## config.mk

```make
export PLATFORM = ihp-sg13g2
export DESIGN_NAME = muldiv_sequencer_flat
export DESIGN_NICKNAME = d
export VERILOG_FILES = /design/src/rtl/muldiv_sequencer_if.sv /design/src/rtl/muldiv_sequencer.sv /design/src/flat_wrapper.sv
export SDC_FILE = /design/constraint.sdc
export NUM_CORES = 1
export LEC_CHECK = 0
export BUFFER_PORTS_ARGS = -buffer_cell sg13g2_buf_2
export CORE_MARGIN = 24
export CORE_UTILIZATION = 40
export CTS_BUF_LIST = sg13g2_buf_4 sg13g2_buf_8
export DETAILED_ROUTE_END_ITERATION = 8
export PLACE_DENSITY = 0.59
export SLEW_MARGIN = 5
export SYNTH_ARGS = -nofsm -noshare
export SYNTH_HDL_FRONTEND = slang
export SYNTH_SLANG_ARGS = --single-unit
```

## constraint.sdc

```tcl
create_clock -name clk -period 2.3 [get_ports clk]
set_input_delay 0.69 -clock clk [delete_from_list [all_inputs] [get_ports clk]]
set_output_delay 0.69 -clock clk [all_outputs]
set_load 0.01 [all_outputs]
```

## src/rtl/muldiv_sequencer_if.sv

```systemverilog
// muldiv_sequencer_if: start/operand and result bundle between the decoder
// side (master) and the iterative multiply/divide unit (slave).
interface muldiv_sequencer_if #(
  parameter int WIDTH = 32
);
  logic             start;
  logic             op;
  logic [WIDTH-1:0] a;
  logic [WIDTH-1:0] b;
  logic             busy;
  logic             stall;
  logic             done;
  logic             div_by_zero;
  logic [WIDTH-1:0] hi;
  logic [WIDTH-1:0] lo;

  modport master (
    output start, op, a, b,
    input  busy, stall, done, div_by_zero, hi, lo
  );

  modport slave (
    input  start, op, a, b,
    output busy, stall, done, div_by_zero, hi, lo
  );
endinterface

```

## src/rtl/muldiv_sequencer.sv

```systemverilog
// muldiv_sequencer: iterative MULTU/DIVU unit owning the HI/LO registers.
// One shift-add (multiply) or restoring trial-subtract (divide) step per
// cycle; hi/lo change only on the commit edge.
// Optional macro MULDIV_EARLY_OUT_EN: MULTU finishes as soon as the
// remaining multiplier bits are all zero.
module muldiv_sequencer #(
  parameter int WIDTH = 32
) (
  input logic              clk,
  input logic              rst,
  muldiv_sequencer_if.slave bus
);
  localparam int CW = (WIDTH > 1) ? $clog2(WIDTH) : 1;

  typedef enum logic [1:0] {IDLE, CALC, DONE} state_t;

  state_t               state, state_nxt;
  logic                 accept, commit, last;

  logic                 op_q;
  logic [CW-1:0]        cnt;
  logic [2*WIDTH-1:0]   acc, mcand;
  logic [WIDTH-1:0]     mplier;
  logic [WIDTH-1:0]     rem, quot, divisor;
  logic [WIDTH-1:0]     hi_q, lo_q;
  logic                 dbz_q;

  logic [2*WIDTH-1:0]   acc_nxt, mcand_nxt;
  logic [WIDTH-1:0]     mplier_nxt;
  logic [WIDTH:0]       trial, diff;
  logic [WIDTH-1:0]     rem_nxt, quot_nxt;

  // One iteration of both datapaths; op_q selects which result commits.
  // The remainder register keeps only WIDTH bits: the extra trial bit is
  // rebuilt each step from rem's MSB, and a set trial MSB always means the
  // subtraction cannot go negative (keeps divide-by-zero yielding all ones).
  always_comb begin
    acc_nxt    = mplier[0] ? acc + mcand : acc;
    mcand_nxt  = mcand << 1;
    mplier_nxt = mplier >> 1;
    trial      = {rem, quot[WIDTH-1]};
    diff       = trial - {1'b0, divisor};
    if (trial[WIDTH] || !diff[WIDTH]) begin
      rem_nxt  = diff[WIDTH-1:0];
      quot_nxt = {quot[WIDTH-2:0], 1'b1};
    end else begin
      rem_nxt  = trial[WIDTH-1:0];
      quot_nxt = {quot[WIDTH-2:0], 1'b0};
    end
`ifdef MULDIV_EARLY_OUT_EN
    last = (cnt == CW'(WIDTH - 1)) || (!op_q && (mplier_nxt == '0));
`else
    last = (cnt == CW'(WIDTH - 1));
`endif
  end

  // State register.
  always_ff @(posedge clk) begin
    if (rst) state <= IDLE;
    else     state <= state_nxt;
  end

  // Next-state and launch/commit strobes.
  always_comb begin
    state_nxt = state;
    accept    = 1'b0;
    commit    = 1'b0;
    case (state)
      IDLE: begin
        if (bus.start) begin
          accept    = 1'b1;
          state_nxt = CALC;
        end
      end
      CALC: begin
        if (last) begin
          commit    = 1'b1;
          state_nxt = DONE;
        end
      end
      DONE: begin
        if (bus.start) begin
          accept    = 1'b1;
          state_nxt = CALC;
        end else begin
          state_nxt = IDLE;
        end
      end
      default: state_nxt = IDLE;
    endcase
  end

  // Operand latch and per-cycle iteration.
  always_ff @(posedge clk) begin
    if (rst) begin
      op_q    <= 1'b0;
      cnt     <= '0;
      acc     <= '0;
      mcand   <= '0;
      mplier  <= '0;
      rem     <= '0;
      quot    <= '0;
      divisor <= '0;
    end else if (accept) begin
      op_q    <= bus.op;
      cnt     <= '0;
      acc     <= '0;
      mcand   <= {{WIDTH{1'b0}}, bus.a};
      mplier  <= bus.b;
      rem     <= '0;
      quot    <= bus.a;
      divisor <= bus.b;
    end else if (state == CALC) begin
      cnt     <= cnt + CW'(1);
      acc     <= acc_nxt;
      mcand   <= mcand_nxt;
      mplier  <= mplier_nxt;
      rem     <= rem_nxt;
      quot    <= quot_nxt;
    end
  end

  // Architectural HI/LO, written only on the final iteration.
  always_ff @(posedge clk) begin
    if (rst) begin
      hi_q  <= '0;
      lo_q  <= '0;
      dbz_q <= 1'b0;
    end else if (commit) begin
      if (op_q) begin
        hi_q <= rem_nxt;
        lo_q <= quot_nxt;
      end else begin
        hi_q <= acc_nxt[2*WIDTH-1:WIDTH];
        lo_q <= acc_nxt[WIDTH-1:0];
      end
      dbz_q <= op_q && (divisor == '0);
    end
  end

  assign bus.busy        = (state == CALC);
  assign bus.stall       = (state == CALC);
  assign bus.done        = (state == DONE);
  assign bus.div_by_zero = (state == DONE) && dbz_q;
  assign bus.hi          = hi_q;
  assign bus.lo          = lo_q;
endmodule

```

## src/flat_wrapper.sv

```systemverilog
// flat-port wrapper written by rule: the top's interface ports become plain ports
module muldiv_sequencer_flat 
#(
  parameter int WIDTH = 32
)
  (clk, rst, bus_start, bus_op, bus_a, bus_b, bus_busy, bus_stall, bus_done, bus_div_by_zero, bus_hi, bus_lo);
  muldiv_sequencer_if #(.WIDTH(WIDTH)) bus_i ();
  input logic clk;
  input logic rst;
  input wire logic [$bits(bus_i.start)-1:0] bus_start;
  input wire logic [$bits(bus_i.op)-1:0] bus_op;
  input wire logic [$bits(bus_i.a)-1:0] bus_a;
  input wire logic [$bits(bus_i.b)-1:0] bus_b;
  output wire logic [$bits(bus_i.busy)-1:0] bus_busy;
  output wire logic [$bits(bus_i.stall)-1:0] bus_stall;
  output wire logic [$bits(bus_i.done)-1:0] bus_done;
  output wire logic [$bits(bus_i.div_by_zero)-1:0] bus_div_by_zero;
  output wire logic [$bits(bus_i.hi)-1:0] bus_hi;
  output wire logic [$bits(bus_i.lo)-1:0] bus_lo;
  assign bus_i.start = bus_start;
  assign bus_i.op = bus_op;
  assign bus_i.a = bus_a;
  assign bus_i.b = bus_b;
  assign bus_busy = bus_i.busy;
  assign bus_stall = bus_i.stall;
  assign bus_done = bus_i.done;
  assign bus_div_by_zero = bus_i.div_by_zero;
  assign bus_hi = bus_i.hi;
  assign bus_lo = bus_i.lo;
  muldiv_sequencer #(.WIDTH(WIDTH)) u_core (.clk(clk), .rst(rst), .bus(bus_i));
endmodule
```

## ihp-sg13g2_excerpts/config.mk

```make
# Some lines of ihp-sg13g2/config.mk
# The design's config.mk overrides what is set with ?=.
export DONT_USE_CELLS += \
sg13g2_lgcp_1 \
sg13g2_sighold \
sg13g2_slgcp_1 \
sg13g2_dfrbp_2
export IO_PLACER_V ?= Metal2
export IO_PLACER_H ?= Metal3
export MIN_ROUTING_LAYER    ?= Metal2
export MAX_ROUTING_LAYER    ?= Metal5
```

## ihp-sg13g2_excerpts/tech.lef

```lef
# Some lines of ihp-sg13g2/lef/sg13g2_tech.lef
LAYER Metal2
  TYPE ROUTING ;
  DIRECTION VERTICAL ;
  PITCH 0.48 ;
  WIDTH 0.20 ;
END Metal2
LAYER Metal3
  TYPE ROUTING ;
  DIRECTION HORIZONTAL ;
  PITCH 0.42 ;
  WIDTH 0.20 ;
END Metal3
LAYER Metal4
  TYPE ROUTING ;
  DIRECTION VERTICAL ;
  PITCH 0.48 ;
  WIDTH 0.20 ;
END Metal4
LAYER Metal5
  TYPE ROUTING ;
  DIRECTION HORIZONTAL ;
  PITCH 0.42 ;
  WIDTH 0.20 ;
END Metal5
# Some lines of ihp-sg13g2/lef/sg13g2_stdcell.lef
SITE CoreSite
  CLASS CORE ;
  SIZE 0.48 BY 3.78 ;
END CoreSite
```

## ihp-sg13g2_excerpts/setRC.tcl

```tcl
# Some lines of ihp-sg13g2/setRC.tcl
# kohm/um and pF/um, for estimates until the routed wires are extracted.
set_layer_rc -layer Metal2 -resistance 2.53519E-03 -capacitance 1.69121E-04
set_layer_rc -layer Metal3 -resistance 1.54329E-03 -capacitance 1.82832E-04
set_layer_rc -layer Metal4 -resistance 6.31424E-04 -capacitance 1.66454E-04
set_layer_rc -layer Metal5 -resistance 6.84051E-04 -capacitance 8.57431E-05
set_wire_rc -signal -resistance 2.07259E-03 -capacitance 1.73072E-04
set_wire_rc -clock -resistance 2.48603E-03 -capacitance 1.44812E-04
```

## ihp-sg13g2_excerpts/cells.lib

```liberty
/* Excerpt of the cell library that the flow read, with its values unchanged. It holds, for a
   selection of cell families, the type with the most instances after synthesis of run 1. Some cells
   of the worst setup path after layout of run 1 are included. Delay tables are given for some arcs
   of that path. Where several tables fit an arc's edges, the slowest sets its delay; tables that
   set no delay on this path are left out. The other tables are samples, cut to their first index
   points. Everything else is left out. */
/* ihp-sg13g2/lib/sg13g2_stdcell_typ_1p20V_25C.lib */
library (sg13g2_stdcell_typ_1p20V_25C) {
  delay_model : table_lookup;
  capacitive_load_unit (1,pf);
  leakage_power_unit : "1pW";
  time_unit : "1ns";
  voltage_unit : "1V";
  nom_temperature : 25;
  nom_voltage : 1.2;
  operating_conditions (sg13g2_stdcell_typ_1p20V_25C) {
    process : 1;
    temperature : 25;
    voltage : 1.2;
  }
  power_lut_template (POWER_7x7ds1) {
    variable_1 : input_transition_time;
    variable_2 : total_output_net_capacitance;
  }
  lu_table_template (TIMING_DELAY_7x7ds1) {
    variable_1 : input_net_transition;
    variable_2 : total_output_net_capacitance;
  }
  power_lut_template (passive_POWER_7x1ds1) {
    variable_1 : input_transition_time;
  }
  cell (sg13g2_a21oi_1) {
    area : 9.072;
    cell_leakage_power : 114.477;
    pin (Y) {
      direction : "output";
      function : "!((A1*A2)+B1)";
      max_capacitance : 0.3;
    }
    pin (A1) {
      direction : "input";
      capacitance : 0.00301392;
    }
    pin (A2) {
      direction : "input";
      capacitance : 0.00304949;
    }
    pin (B1) {
      direction : "input";
      capacitance : 0.00287829;
    }
  }
  cell (sg13g2_buf_1) {
    area : 7.2576;
    cell_leakage_power : 110.317;
    pin (X) {
      direction : "output";
      function : "A";
      max_capacitance : 0.3;
    }
    pin (A) {
      direction : "input";
      capacitance : 0.00226339;
    }
  }
  cell (sg13g2_buf_8) {
    area : 23.5872;
    pin (X) {
      direction : "output";
      function : "A";
      max_capacitance : 2.4;
      timing () {
        related_pin : "A";
        timing_sense : positive_unate;
        timing_type : combinational;
        cell_fall (TIMING_DELAY_7x7ds1) {
          index_1 ("0.0186, 0.0966, 0.174, 0.3294, 0.6408, 1.263, 2.5074");
          index_2 ("0.001, 0.1872, 0.312, 0.5184, 0.864, 1.44, 2.4");
          values ( \
            "0.0630408, 0.128584, 0.164302, 0.222447, 0.319423, 0.480942, 0.749679", \
            "0.100198, 0.166951, 0.202729, 0.260967, 0.357986, 0.519298, 0.787991", \
            "0.124937, 0.193854, 0.229647, 0.287936, 0.384826, 0.546217, 0.814808", \
            "0.160674, 0.234479, 0.270332, 0.328381, 0.425315, 0.58644, 0.855168", \
            "0.209615, 0.292884, 0.329405, 0.386781, 0.483137, 0.643491, 0.912004", \
            "0.270826, 0.368124, 0.405768, 0.465241, 0.5607, 0.720198, 0.98756", \
            "0.347584, 0.465706, 0.509064, 0.569767, 0.666411, 0.82741, 1.09411" \
          );
        }
      }
    }
    pin (A) {
      direction : "input";
      capacitance : 0.00856578;
    }
  }
  cell (sg13g2_dfrbpq_1) {
    area : 48.9888;
    cell_leakage_power : 510.516;
    pin (Q) {
      direction : "output";
      function : "IQ";
      max_capacitance : 0.3;
    }
    pin (CLK) {
      direction : "input";
      capacitance : 0.00276968;
      internal_power () {
        rise_power (passive_POWER_7x1ds1) {
          index_1 ("0.0186, 0.0966, 0.174");
          values ( \
            "0.0110468, 0.0106605, 0.0106869" \
          );
        }
      }
    }
    pin (D) {
      direction : "input";
      capacitance : 0.00141962;
    }
    pin (RESET_B) {
      direction : "input";
      capacitance : 0.00508666;
    }
    ff (IQ,IQN) {
      clear : "RESET_B'";
      clocked_on : "CLK";
      next_state : "D";
    }
  }
  cell (sg13g2_nand2_1) {
    area : 7.2576;
    cell_leakage_power : 81.2456;
    pin (Y) {
      direction : "output";
      function : "!(A*B)";
      max_capacitance : 0.3;
      internal_power () {
        related_pin : "B";
        rise_power (POWER_7x7ds1) {
          index_1 ("0.0186, 0.0966, 0.174");
          index_2 ("0.001, 0.0234, 0.039");
          values ( \
            "0.00191815, 0.00206323, 0.00203896", \
            "0.00176814, 0.00192937, 0.00193448", \
            "0.00188254, 0.00186873, 0.00190522" \
          );
        }
      }
    }
    pin (A) {
      direction : "input";
      capacitance : 0.00288593;
    }
    pin (B) {
      direction : "input";
      capacitance : 0.00297812;
    }
  }
  cell (sg13g2_nor2_1) {
    area : 7.2576;
    cell_leakage_power : 82.9235;
    pin (Y) {
      direction : "output";
      function : "!(A+B)";
      max_capacitance : 0.3;
    }
    pin (A) {
      direction : "input";
      capacitance : 0.00304068;
    }
    pin (B) {
      direction : "input";
      capacitance : 0.00291906;
    }
  }
  cell (sg13g2_xnor2_1) {
    area : 14.5152;
    pin (Y) {
      direction : "output";
      function : "!(A^B)";
      max_capacitance : 0.3;
      timing () {
        related_pin : "B";
        timing_sense : positive_unate;
        timing_type : combinational;
        when : "A";
        cell_fall (TIMING_DELAY_7x7ds1) {
          index_1 ("0.0186, 0.0966, 0.174, 0.3294, 0.6408, 1.263, 2.5074");
          index_2 ("0.001, 0.0234, 0.039, 0.0648, 0.108, 0.18, 0.3");
          values ( \
            "0.0719399, 0.16319, 0.226812, 0.332832, 0.510714, 0.807499, 1.30246", \
            "0.103958, 0.197621, 0.261463, 0.36738, 0.544958, 0.841922, 1.3369", \
            "0.124748, 0.219568, 0.283388, 0.389361, 0.566959, 0.863857, 1.35867", \
            "0.154555, 0.252014, 0.315671, 0.421833, 0.598694, 0.895938, 1.39053", \
            "0.19492, 0.296388, 0.360298, 0.466335, 0.643191, 0.939194, 1.43381", \
            "0.244924, 0.354675, 0.419307, 0.524735, 0.701758, 0.997893, 1.49123", \
            "0.304219, 0.432399, 0.497355, 0.60497, 0.782212, 1.07803, 1.5721" \
          );
        }
      }
    }
    pin (A) {
      direction : "input";
      capacitance : 0.00562179;
    }
    pin (B) {
      direction : "input";
      capacitance : 0.00508831;
    }
  }
}
```

---- Word level (Yosys, flattened, before mapping) ----
Cells that the tools add are included.
Widths: inputs -> output; s select.
cells by class
  add/sub/neg operators ................... 3
  multiply operators ...................... 0
  divide/modulo/power cells ............... 0
  magnitude comparators ................... 0
  equal/unequal tests ..................... 5
  shifts and indexed selects .............. 0
  multiplexer cells ....................... 19
  bitwise operators ....................... 0
  reduce and logical (&&, ||, !) cells .... 10
operators with widths
  operator             count
  $mux 32              9
  $add 64x64->64       1
  $mux 64              1
  $sub 33x32->33       1
  $logic_not 32->1     1
  $mux 1               6
  $pmux 2 s3           1
  $add 5x1->5 const B  1
  $eq 5x5->1 const B   1
  $mux 2               2
  $reduce_or 2->1      2
  $eq 2x1->1 const B   1
  $eq 2x2->1 const B   1
  $logic_and 1x1->1    2
  $logic_not 2->1      1
  $ne 2x1->1 const B   1
  $ne 2x2->1 const B   1
  $reduce_and 2->1     1
  $reduce_bool 2->1    1
  $logic_not 1->1      1
  $logic_or 1x1->1     1
storage, ports and cells
  flip-flop bits (word level) ............. 329
  bits in latches ......................... 0
  memory bits (writable) .................. 0
  bits in read-only memories .............. 0
  input port bits ......................... 68
  memories ................................ 0

---- Longest topological paths before layout ----
Gate-level depths: netlist of run 1.
  depth after elaboration ................. 6
  depth in mapped cells ................... 20
  mapped depth without buffers ............ 14

---- Least setup slack after synthesis of run 1 ----
No wires, ideal clock.
  path kind ............................... reg-to-reg
  from .................................... reg u_core.mcand[22]
  to ...................................... reg u_core.hi_q[30], in the netlist u_core.bus.hi[30]
  setup time .............................. 0.126 ns
  data arrival time ....................... 2.277 ns
  slack ................................... -0.103 ns
  cell stages (with the launch flop) ...... 20
  path buffers ............................ 5
  period minus slack after synthesis ...... 2.403 ns
  cells stage by stage .................... dfrbpq_1 -> buf_16 -> a22oi_1 -> o21ai_1 -> a221oi_1 -> or4_1 -> and4_1 -> buf_8 -> a221oi_1 -> o21ai_1 -> buf_8 -> nand4_1 -> buf_4 -> a22oi_1 -> buf_4 -> mux2_1 -> nor4_1 -> xnor2_1 -> nand2b_1 -> a21oi_1
between the ends
  word-level cells in the longest chain between the ends .. 3
ends and longest elaborated chain
  item                      RTL line                 text
  start: declaration        muldiv_sequencer.sv:22   logic [2*WIDTH-1:0] acc, mcand;
  start signal: assignment  muldiv_sequencer.sv:108  mcand <= {{WIDTH{1'b0}}, bus.a};
  start signal: assignment  muldiv_sequencer.sv:116  mcand <= mcand_nxt;
  $add 64x64->64            muldiv_sequencer.sv:38   acc_nxt = mplier[0] ? acc + mcand : acc;
  $mux 64                   muldiv_sequencer.sv:38
  $mux 32                   muldiv_sequencer.sv:130  if (op_q) begin
  end signal: assignment    muldiv_sequencer.sv:131  hi_q <= rem_nxt;
  end signal: assignment    muldiv_sequencer.sv:134  hi_q <= acc_nxt[2*WIDTH-1:WIDTH];
  end: declaration          muldiv_sequencer.sv:25   logic [WIDTH-1:0] hi_q, lo_q;
No other way between the ends.
A chain may end at the register's enable or synchronous reset.

---- Final worst setup path of run 1 ----
  from .................................... reg u_core.mcand[6]
  to ...................................... reg u_core.hi_q[20], in the netlist u_core.bus.hi[20]
The elaborated chain is that of the path after synthesis.

---- Cells and area after synthesis of run 1, for the excerpt's cell types ----
cells by type
  cell                           count  area (µm²)
  nand2_1                        469    3,403.8
  dfrbpq_1                       329    16,117.3
  nor2_1                         295    2,141.0
  a21oi_1                        281    2,549.2
  buf_1                          263    1,908.7
  xnor2_1                        158    2,293.4
  buf_8                          5      117.9
  types not in the excerpt (32)  1,071  11,258.7
  total                          2,871  39,790.2

---- Worst setup path after layout of run 1, arc by arc ----
Loads are pin plus wire capacitance. Wire resistance can move a delay away from a plain table lookup.
start of the path
  path kind ............................... reg-to-reg
  launch clock arrival .................... 0.3213 ns
arc by arc
  cell      arc       edge in and out  input wire delay (ns)  input transition (ns)  fanout  load (pF)  arc delay (ns)
  dfrbpq_2  CLK to Q  rise to rise     0.0000                 0.0339                 4       0.0208     0.2058
  xor2_1    B to X    rise to rise     0.0003                 0.0544                 1       0.0051     0.1127
  nand4_1   B to Y    rise to fall     0.0000                 0.0695                 1       0.0066     0.1333
  nor3_2    A to Y    fall to rise     0.0000                 0.1140                 4       0.0232     0.1990
  a221oi_1  A2 to Y   rise to fall     0.0006                 0.1762                 2       0.0078     0.1473
  or4_1     C to X    fall to fall     0.0001                 0.1059                 2       0.0169     0.2562
  nand4_1   D to Y    fall to rise     0.0005                 0.0885                 1       0.0098     0.0936
  nand3_1   C to Y    rise to fall     0.0002                 0.0726                 1       0.0202     0.1942
  buf_4     A to X    fall to fall     0.0005                 0.1881                 5       0.0281     0.1474
  buf_8     A to X    fall to fall     0.0002                 0.0408                 3       0.0139     0.0781
  nand3_1   A to Y    fall to rise     0.0001                 0.0215                 1       0.0081     0.0469
  buf_4     A to X    rise to rise     0.0001                 0.0584                 4       0.0235     0.1105
  a221oi_1  A2 to Y   rise to fall     0.0005                 0.0405                 1       0.0080     0.0963
  nor4_2    C to Y    fall to rise     0.0001                 0.1170                 1       0.0084     0.1642
  mux2_1    S to X    rise to fall     0.0001                 0.1364                 2       0.0139     0.2207
  xnor2_1   B to Y    fall to fall     0.0002                 0.0663                 1       0.0036     0.1022
  o21ai_1   A2 to Y   fall to rise     0.0000                 0.0449                 1       0.0016     0.0728
end of the path
  data arrival time ....................... 2.7060 ns
  data required time ...................... 2.4886 ns
  slack ................................... -0.2174 ns

==> metrics, run 1 <==
Crit path largest cell delay around 260 ps; clk slew on worst S/H paths 30 ps; Min Hold Slack around 280 ps; max-cap check violation count 0; final hold vios 0; max frequency around 400 MHz; max-fanout violation count 1; Hold Path Class flop to flop; RSZ-0062 raised after global routing true; WHS Endpoint u_core.bus.hi[8]$_SDFFE_PP0P_; core area 97700 um2; Metal3 wire len between 40 and 50 mm; nets roughly 3800; flops & latches, synth ~330; commonest register cell after synthesis dfrbpq_1; Required @ worst endpoint between 2000 and 2500 ps; Clock Latency Late Sink about 330 ps; Total GRT Usage 0.0955; Post-DP Area approximately 45000 um2; Root Buffer buf_8; vias per inst between 5 and 6; Metal2 WL approximately 53 mm; Port Buffer Count 135; IO Count ~140; Final Critical Period ~2500 ps; Power Density about 290 nW/um2; DRT iter0 DRCs approximately 1300; Longest Clk Path Bufs 3; Pins Over Slew Limit 0; first-pass GRT wire length 150 mm; crit end category flop; share of layout cells above drive strength 1 0.137; worst reg-to-reg setup slack -220 ps; commonest non-fill, non-tap cell in the layout buf_1; Die W between 300 and 400 um; Hold-fix buffers, CTS 0; DR WL Metal4 between 4 and 5 mm; final wirelength around 100 mm; CTS tree done; setup skew after layout ~17 ps; FF-to-FF End u_core.bus.hi[20]$_SDFFE_PP0P_; Setup WS post-layout -217 ps; crit path DAT about 2700 ps; DR top layer Metal5; Worst R2R Path Depth 16; failing checks fanout limit, setup timing; Tapcells 0; hold path depth 2; Sink Count 329; Crit path max-delay family simple AND/OR/NAND/NOR gates; Hold Crit Start u_core.bus.hi[8]$_SDFFE_PP0P_; Slew headroom 0.801; crit path launch type flop; gpl congestion 0.513; initial core utilization 0.407; Yosys cell types 39; CP max FO 5; drt pass-1 iters 7; Worst Tran Pin Value 499 ps; dpl hpwl between 70 and 80 mm; largest net degree at the start of global routing 9; Yosys Warn Count 1; Layout Cell Area excl Fill 48600 um2; Tcrit/Tclk final 1.09; worst slack, placed -286 ps; Layout area overhead 22.0%; endpoints failing setup 84; worst path bufs/invs 3; Lkg Pwr ~3300 nW; synthesized area per cell 13.9 um2; worst reg2reg startpoint u_core.mcand[6]$_SDFFE_PP0P_; antenna violations before repair 0; CP max stage cell or4_1; crit path cell chain xor2_1 -> nand4_1 -> nor3_2 -> a221oi_1 -> or4_1 -> nand4_1 -> nand3_1 -> buf_4 -> buf_8 -> nand3_1 -> buf_4 -> a221oi_1 -> nor4_2 -> mux2_1 -> xnor2_1 -> o21ai_1; Seq/Total Area, Yosys 0.405; Post-Syn Instances ~2900; FP Rows ~80; outcome finished with violations; maximum VDD drop roughly 7 mV; vias in the first global route 21527; Num CTS Buffers 51; global-route congestion overflow total 0; die outline height 363 um; DR vias 21969; Final ANT Viol Nets 0; post-synthesis instance area approximately 40000 um2; htree depth 3; crit path kind flop to flop; DRC 0; Wirelength per Cell roughly 26 um; Tot Pwr 14.1 mW; most frequent cells in the layout 615 x buf_1, 449 x nand2_1, 329 x tiehi, 303 x dfrbpq_1, 245 x a21oi_1; die area roughly 130000 um2
state kept, by name, indices dropped and copies added (netlist names):
signal,count
u_core.acc,64
u_core.bus.hi,32
u_core.bus.lo,32
u_core.cnt,5
u_core.dbz_q,1
u_core.divisor,32
u_core.mcand,64
u_core.mplier,32
u_core.op_q,1
u_core.quot,32
u_core.rem,32
u_core.state,2
per-stage QoR:
stage	util	TNS, ps	instances
floorplan	-	-23.6	3199
global placement	0.461	-5980	3588
detailed placement	0.461	-9730	3588
CTS	0.488	-4310	3730
global route	0.496	-25590	3759
finish	0.497	-7320	3763
where the power goes:
| part | internal (mW) | switching (mW) |
|---|---|---|
| registers | 7.99 | 0.116 |
| logic | 1.19 | 1.43 |
| clock network | 1.83 | 1.59 |
metal layers:
layer | vias up | track usage
Metal1 | 11292 | -
Metal2 | 10026 | 0.238
Metal3 | 645 | 0.151
Metal4 | 6 | 0.00232
Metal5 | - | 0
worst reg2reg max path: stages, from the launching register on:
cell and delay (ps):
dfrbpq_2 210, xor2_1 110, nand4_1 130, nor3_2 200, a221oi_1 150, or4_1 260, nand4_1 90, nand3_1 190
buf_4 150, buf_8 80, nand3_1 50, buf_4 110, a221oi_1 100, nor4_2 160, mux2_1 220, xnor2_1 100
o21ai_1 70
worst max path at each step:
stage                                   from                             end  slack (ps)  cells after the start
2_1_floorplan  u_core.mcand[35]$_SDFFE_PP0P_  u_core.bus.hi[29]$_SDFFE_PP0P_         -20                     20
3_3_place_gp    u_core.mcand[6]$_SDFFE_PP0P_     u_core.acc[52]$_SDFFE_PP0P_        -220                     16
3_5_place_dp     u_core.acc[39]$_SDFFE_PP0P_     u_core.acc[52]$_SDFFE_PP0P_        -290                     18
4_1_cts        u_core.mcand[32]$_SDFFE_PP0P_  u_core.bus.hi[20]$_SDFFE_PP0P_        -130                     16
5_1_grt         u_core.mcand[2]$_SDFFE_PP0P_  u_core.bus.hi[27]$_SDFFE_PP0P_        -390                     16
6_report        u_core.mcand[6]$_SDFFE_PP0P_  u_core.bus.hi[20]$_SDFFE_PP0P_        -220                     16
area by class of cell:
type	instances	area [um2]
tie	329	2390
fill	5932	49200
clock buffer	57	1340
timing repair buffer	858	7190
inverter	75	408
antenna	4	21.8
clock inverter	5	30.8
multi-input combinational	2106	21000
sequential	329	16200
what timing repair did:
item / 4_1_cts / 5_1_grt
pin swaps: 156 / 163
setup buffers: 91 / 52
resized for setup: 127 / 124
cloned: 0 / 0
setup endpoints to repair: 93 / 128
Yosys cell counts (5+ instances only):
cell | instances | area (um2)
a21o_1 | 35 | 445
a21oi_1 | 281 | 2550
a21oi_2 | 5 | 72.6
a221oi_1 | 41 | 595
a22oi_1 | 134 | 1450
and2_1 | 47 | 426
and3_1 | 11 | 140
and4_1 | 11 | 160
buf_1 | 263 | 1910
buf_2 | 66 | 599
buf_4 | 23 | 334
buf_8 | 5 | 118
dfrbpq_1 | 329 | 16100
inv_1 | 75 | 408
mux2_1 | 16 | 290
nand2_1 | 469 | 3400
nand2b_1 | 59 | 535
nand3_1 | 57 | 517
nand3b_1 | 18 | 229
nand4_1 | 27 | 294
nor2_1 | 295 | 2140
nor2b_1 | 31 | 281
nor3_1 | 75 | 680
nor3_2 | 7 | 114
nor4_1 | 27 | 294
o21ai_1 | 176 | 1600
or2_1 | 28 | 254
or3_1 | 16 | 203
or4_1 | 5 | 72.6
xnor2_1 | 158 | 2290
xor2_1 | 67 | 973
cells by family (layout without fill, tap and decap cells):
family                 count (synthesis)  count (layout)  share of synthesized area
AND/OR/NAND/NOR                     1193            1193                      0.249
AO/OA/AOI/OAI                        672             672                      0.169
buffers and inverters                435             995                     0.0881
flip-flops                           329             329                      0.405
XOR/XNOR                             225             225                     0.0821
multiplexers                          16              16                    0.00730
other                                  1             333                   0.000182
(Power assumes the default switching activity.)
==> inputs of run 2 (changes only) <==
Settings changed: CTS_BUF_LIST sg13g2_buf_4 sg13g2_buf_8 to sg13g2_buf_4, PLACE_DENSITY 0.59 to 0.57.
Clock period 2.3 ns to 2.5 ns, I/O delays scaled along.
==> metrics, run 2 (synthesis gave the netlist of run 1 again) <==
drt pass-1 iters 5; Post-DP Area 43800 um2; Clock Latency Late Sink between 500 and 600 ps; Sink Count roughly 330; Reg power frac 0.597; gpl congestion a little over 0.5; final hold vios 0; CP max stage cell a221oi_1; largest net degree at the start of global routing 17; failing checks fanout limit, setup timing; Crit path largest cell delay 220 ps; Wirelength per Cell 27.1 um; final wirelength 98.8 mm; DR vias ~21000; ant diodes 0; Metal2 WL approximately 52 mm; Required @ worst endpoint 2870 ps; Net Sw Frac 0.225; Tot Pwr ~12 mW; FP Rows just over 80; Worst R2R Path Depth 19; Pins Over Slew Limit 0; share of layout cells above drive strength 1 0.136; Layout area overhead 18.3%; Hold-fix buffers, CTS 0; initial core utilization 0.407; Hold Path Class flop to flop; max-fanout violation count 1; IO Count 136; vias in the first global route roughly 21000; Slew headroom 0.741; Min Hold Slack 287 ps; Psw 2.80 mW; final std cells w/o fill between 3000 and 4000; hold path depth 2; outcome finished with violations; fillers 6070; crit path DAT ~3000 ps; DR WL Metal4 ~3.7 mm; crit end category flop; commonest non-fill, non-tap cell in the layout nand2_1; Largest regs u_core.acc: 64 flops, u_core.mcand: 64 flops; Final ANT Viol Nets 0; core area 97700 um2; Root Buffer buf_4; antenna violations before repair 1; htree depth 4; CTS tree done; Num CTS Buffers 82; Setup WS post-layout -86.1 ps; internal power between 9 and 10 mW; die area 132000 um2; crit path kind flop to flop; Layout Cell Area excl Fill 47100 um2; max-cap check violation count 0; first-pass GRT wire length roughly 150 mm; Worst Tran Pin Value around 650 ps; CP max FO 5; setup skew after layout ~22 ps; Total GRT Usage 0.0955; Tapcells 0; clk slew on worst S/H paths roughly 50 ps; dpl hpwl between 70 and 80 mm; DRT iter0 DRCs between 1000 and 1500; global-route congestion overflow total 0; crit path cell chain buf_2 -> nor2_2 -> nor3_2 -> a21o_2 -> a221oi_1 -> or4_1 -> buf_1 -> nand4_1 -> nand3_1 -> buf_4 -> nand4_1 -> a22oi_1 -> buf_2 -> buf_2 -> a21oi_2 -> o21ai_1 -> nand3b_1 -> mux2_1 -> o21ai_1; Lkg Pwr approximately 3300 nW; Die W 363 um; vias per inst around 5.9; Final Critical Period 2590 ps; Power Density between 200 and 300 nW/um2; most used cell, CP buf_2; DRC 0; die outline height ~360 um; Longest Clk Path Bufs 3; Port Buffer Count approximately 140; Comb pwr share 0.169; maximum VDD drop just over 8 mV; Metal3 wire len 43.4 mm; max frequency roughly 390 MHz; placed cells 3422; Clock power frac 0.234; crit path launch type flop; most frequent cells in the layout 457 x nand2_1, 454 x buf_1, 329 x tiehi, 299 x dfrbpq_1, 262 x nor2_1; endpoints failing setup 8; nets 3673; RSZ-0062 raised after global routing true; Tcrit/Tclk final 1.03
run 2: cell types whose count changed in the layout (fill, tap and decap cells not counted), moves of 10 or more:
cell | before | now
buf_8 | 76 | 21
nor3_1 | 41 | 58
a21oi_2 | 41 | 31
inv_1 | 78 | 92
nor3_2 | 41 | 24
buf_1 | 615 | 454
a21oi_1 | 245 | 255
buf_4 | 5 | 105
nor2_1 | 241 | 262
buf_2 | 213 | 197
nor2_2 | 57 | 36
run 2: repair_timing:
action	4_1_cts	5_1_grt
setup buffers	42	70
setup endpoints to repair	34	90
gates resized for setup	25	176
gates cloned	0	0
pin swaps	41	197
run 2: metal layers:
metal,track usage,share of wire
Metal2,0.235,0.52
Metal3,0.154,0.44
Metal4,0.00143,0.037
Metal5,0,0.00044
run 2: worst max-delay path: cells and delay by family, from the launching register on:
kind,cells,cell delay (ps)
buf+inv,5,490
simple gates,7,780
flops,1,200
mux,1,150
compound gates,6,830
run 2: cell type report:
cell class | instances | area [um2] | share of cell area
multi-input combinational | 2106 | 20700 | 0.440
sequential | 329 | 16200 | 0.344
timing repair buffer | 682 | 5780 | 0.123
tie | 329 | 2390 | 0.0507
clock buffer | 97 | 1410 | 0.0299
inverter | 75 | 415 | 0.00883
clock inverter | 27 | 165 | 0.00351
run 2: worst paths after layout:
check	startpoint	to	slack [ps]
hold / removal	u_core.bus.hi[0]$_SDFFE_PP0P_	u_core.bus.hi[0]$_SDFFE_PP0P_	290
hold reg to reg	u_core.bus.hi[0]$_SDFFE_PP0P_	u_core.bus.hi[0]$_SDFFE_PP0P_	290
setup / recovery	u_core.mcand[1]$_SDFFE_PP0P_	u_core.bus.hi[27]$_SDFFE_PP0P_	-90
setup reg to reg	u_core.mcand[1]$_SDFFE_PP0P_	u_core.bus.hi[27]$_SDFFE_PP0P_	-90
run 2: power by group through the flow:
stage	clock network, mW	logic [mW]	registers, mW
2_1_floorplan	0	1.20	7.45
3_3_place_gp	0	1.81	7.53
3_5_place_dp	0	1.84	7.53
4_1_cts	2.97	1.87	7.44
5_1_grt	3.21	2.31	7.45
6_report	2.92	2.11	7.45
run 2: stage by stage:
| stage | setup slack [ps] | setup TNS [ps] | utilization |
|---|---|---|---|
| global route | -238 | -9150 | 0.481 |
| finish | -86.1 | -180 | 0.481 |
| CTS | -59.3 | -237 | 0.469 |
| floorplan | 97.0 | 0 | - |
| detailed placement | -188 | -1380 | 0.448 |
| global placement | -169 | -565 | 0.448 |
==> inputs of run 3 (changes only) <==
Settings changed: ABC_AREA from default to 1.
==> metrics, run 3 <==
DR vias between 15000 and 20000; Pins Over Slew Limit 0; crit path kind flop to flop; dpl hpwl about 66 mm; Layout area overhead 23.4%; Total GRT Usage 0.0892; Layout Cell Area excl Fill around 45000 um2; XOR/XNOR Fraction of Synth Area 0.0358; failing checks fanout limit, setup timing; Yosys cell types 33; most frequent cells in the layout 614 x buf_1, 329 x tiehi, 321 x dfrbpq_1, 318 x nand2_1, 302 x a21oi_1; crit path launch type flop; clk slew on worst S/H paths about 50 ps; FF-to-FF End u_core.bus.hi[12]$_SDFFE_PP0P_; max-fanout violation count 1; flops & latches, synth between 300 and 400; Required @ worst endpoint around 2900 ps; Die W 352 um; Simple-Gate Fraction of Synth Area 0.210; Clock Latency Late Sink about 500 ps; Hold Crit Start u_core.bus.lo[9]$_SDFFE_PP0P_; CP max stage cell dfrbpq_2; most numerous cell in the Yosys netlist a21oi_1; max-cap check violation count 0; vias per inst ~5.4; Worst R2R Path Depth 36; most used cell, CP nand2_2; crit path DAT approximately 3700 ps; Hold-fix buffers, CTS 0; largest net degree at the start of global routing 17; FP Rows just under 80; mux contribution to synthesized area 0.00837; Slew headroom 0.785; worst reg2reg startpoint u_core.divisor[1]$_SDFFE_PP0P_; most area-consuming cells after synthesis dfrbpq_1 44%, a21oi_1 9.3%, nand2_1 7.3%; RSZ-0062 raised after global routing true; Setup WS post-layout -811 ps; Crit path max-delay family simple AND/OR/NAND/NOR gates; final hold vios 0; antenna violations before repair 1; CP max FO 8; Tcrit/Tclk final 1.32; IO Count ~140; setup skew after layout about 22 ps; final wirelength around 84 mm; Lkg Pwr roughly 3000 nW; Commonest cells post-synth 378 x a21oi_1, 373 x nand2_1, 329 x dfrbpq_1, 274 x nor2_1, 239 x inv_1; Sink Count ~330; drt pass-1 iters 5; share of layout cells above drive strength 1 0.139; Wirelength per Cell 22.9 um; Num CTS Buffers 79; ant diodes 0; worst path bufs/invs 3; Post-DP Area 42100 um2; commonest register cell after synthesis dfrbpq_1; die area about 120000 um2; max frequency around 300 MHz; Yosys Warn Count 1; synthesized area per cell 14.3 um2; final std cells w/o fill roughly 3700; Longest Clk Path Bufs 3; DRC 0; cell taking the most area after synthesis dfrbpq_1; Tapcells 0; Hold Path Class flop to flop; Crit path largest cell delay ~200 ps; gpl congestion roughly 0.51; global-route congestion overflow total 0; outcome finished with violations; vias in the first global route 20372; Post-Syn Instances 2583; Power Density approximately 280 nW/um2; Tot Pwr between 10 and 15 mW; compound-gate portion of the synthesized area 0.206; Seq/Total Area, Yosys 0.437; hold path depth 2; commonest non-fill, non-tap cell in the layout buf_1; initial core utilization 0.407; CTS tree done; die outline height 352 um; core area about 91000 um2; Final Critical Period approximately 3300 ps; post-synthesis instance area 36900 um2; nets between 3000 and 4000; worst reg-to-reg setup slack -810 ps; Root Buffer buf_4; WHS Endpoint u_core.bus.lo[9]$_SDFFE_PP0P_; endpoints failing setup a little under 90; crit end category flop; largest family of logic cells by synthesized area simple AND/OR/NAND/NOR gates; maximum VDD drop 9.23 mV; Largest regs u_core.acc: 64 flops, u_core.mcand: 64 flops; DRT iter0 DRCs 972; first-pass GRT wire length around 130 mm; Final ANT Viol Nets 0; top cell type's share of synthesized area 0.437; placed cells roughly 3400; Worst Tran Pin Value about 540 ps; htree depth 4; Port Buffer Count 135
## run 3: worst max path at each step
stage	startpoint	endpoint	slack (ps)	depth (start not counted)
3_5_place_dp	u_core.divisor[1]$_SDFFE_PP0P_	u_core.rem[0]$_SDFFE_PP0P_	-780	35
5_1_grt	u_core.divisor[1]$_SDFFE_PP0P_	u_core.bus.hi[18]$_SDFFE_PP0P_	-1120	36
2_1_floorplan	u_core.rem[0]$_SDFFE_PP0P_	u_core.bus.hi[0]$_SDFFE_PP0P_	-370	36
6_report	u_core.divisor[1]$_SDFFE_PP0P_	u_core.bus.hi[12]$_SDFFE_PP0P_	-810	36
4_1_cts	u_core.rem[0]$_SDFFE_PP0P_	u_core.bus.hi[8]$_SDFFE_PP0P_	-710	35
3_3_place_gp	u_core.divisor[1]$_SDFFE_PP0P_	u_core.bus.hi[20]$_SDFFE_PP0P_	-650	36
## run 3: kinds of logic after synthesis
family / Yosys count
multiplexers: 17
buffers and inverters: 421
XOR/XNOR: 91
AO/OA/AOI/OAI: 757
other: 1
AND/OR/NAND/NOR: 967
flip-flops: 329
## run 3: what timing repair did
item | in CTS | in global routing
setup endpoints to repair | 87 | 108
setup buffers | 241 | 46
gates resized for setup | 89 | 84
endpoints found under the hold margin | 0 | 0
pin swaps | 33 | 34
## run 3: worst reg2reg max path, delay by kind of cell, from the launching register on
family / cells / stage delay [ps]
DFF: 1 / 200
and+or+nand+nor: 28 / 2180
xor gates and xnor gates: 1 / 120
buffers and inverters: 3 / 310
AOI/OAI and AO/OA: 4 / 390
## run 3: per-stage QoR
stage	hold WS, ps	util	TNS [ps]	worst slack, ps
5_1_grt	327	0.502	-82460	-1120
2_1_floorplan	271	-	-19640	-373
4_1_cts	305	0.501	-52250	-710
3_5_place_dp	293	0.465	-52650	-775
6_report	306	0.502	-55690	-811
3_3_place_gp	287	0.465	-44860	-653
## run 3: final cells by class
type	count	area (um2)
Clock buffer	81	1180
Clock inverter	31	187
Fill cell	5566	45100
Inverter	248	1380
Multi-Input combinational cell	1832	17600
Sequential cell	329	16100
Tie cell	329	2390
Timing Repair Buffer	817	6650
## run 3: routing by layer
metal	part of all wire	routed length [um]	GRT usage	vias up
Metal2	0.49	41400	0.205	8666
Metal5	0.00057	48	0	-
Metal1	-	-	-	10665
Metal3	0.48	40000	0.154	388
Metal4	0.030	2510	0.00243	10
## run 3: power by group
group	internal (mW)	total, mW	switching, mW
sequential	7.43	7.57	0.148
clock	1.23	2.61	1.37
combinational	1.05	2.40	1.35
total	9.71	12.6	2.87
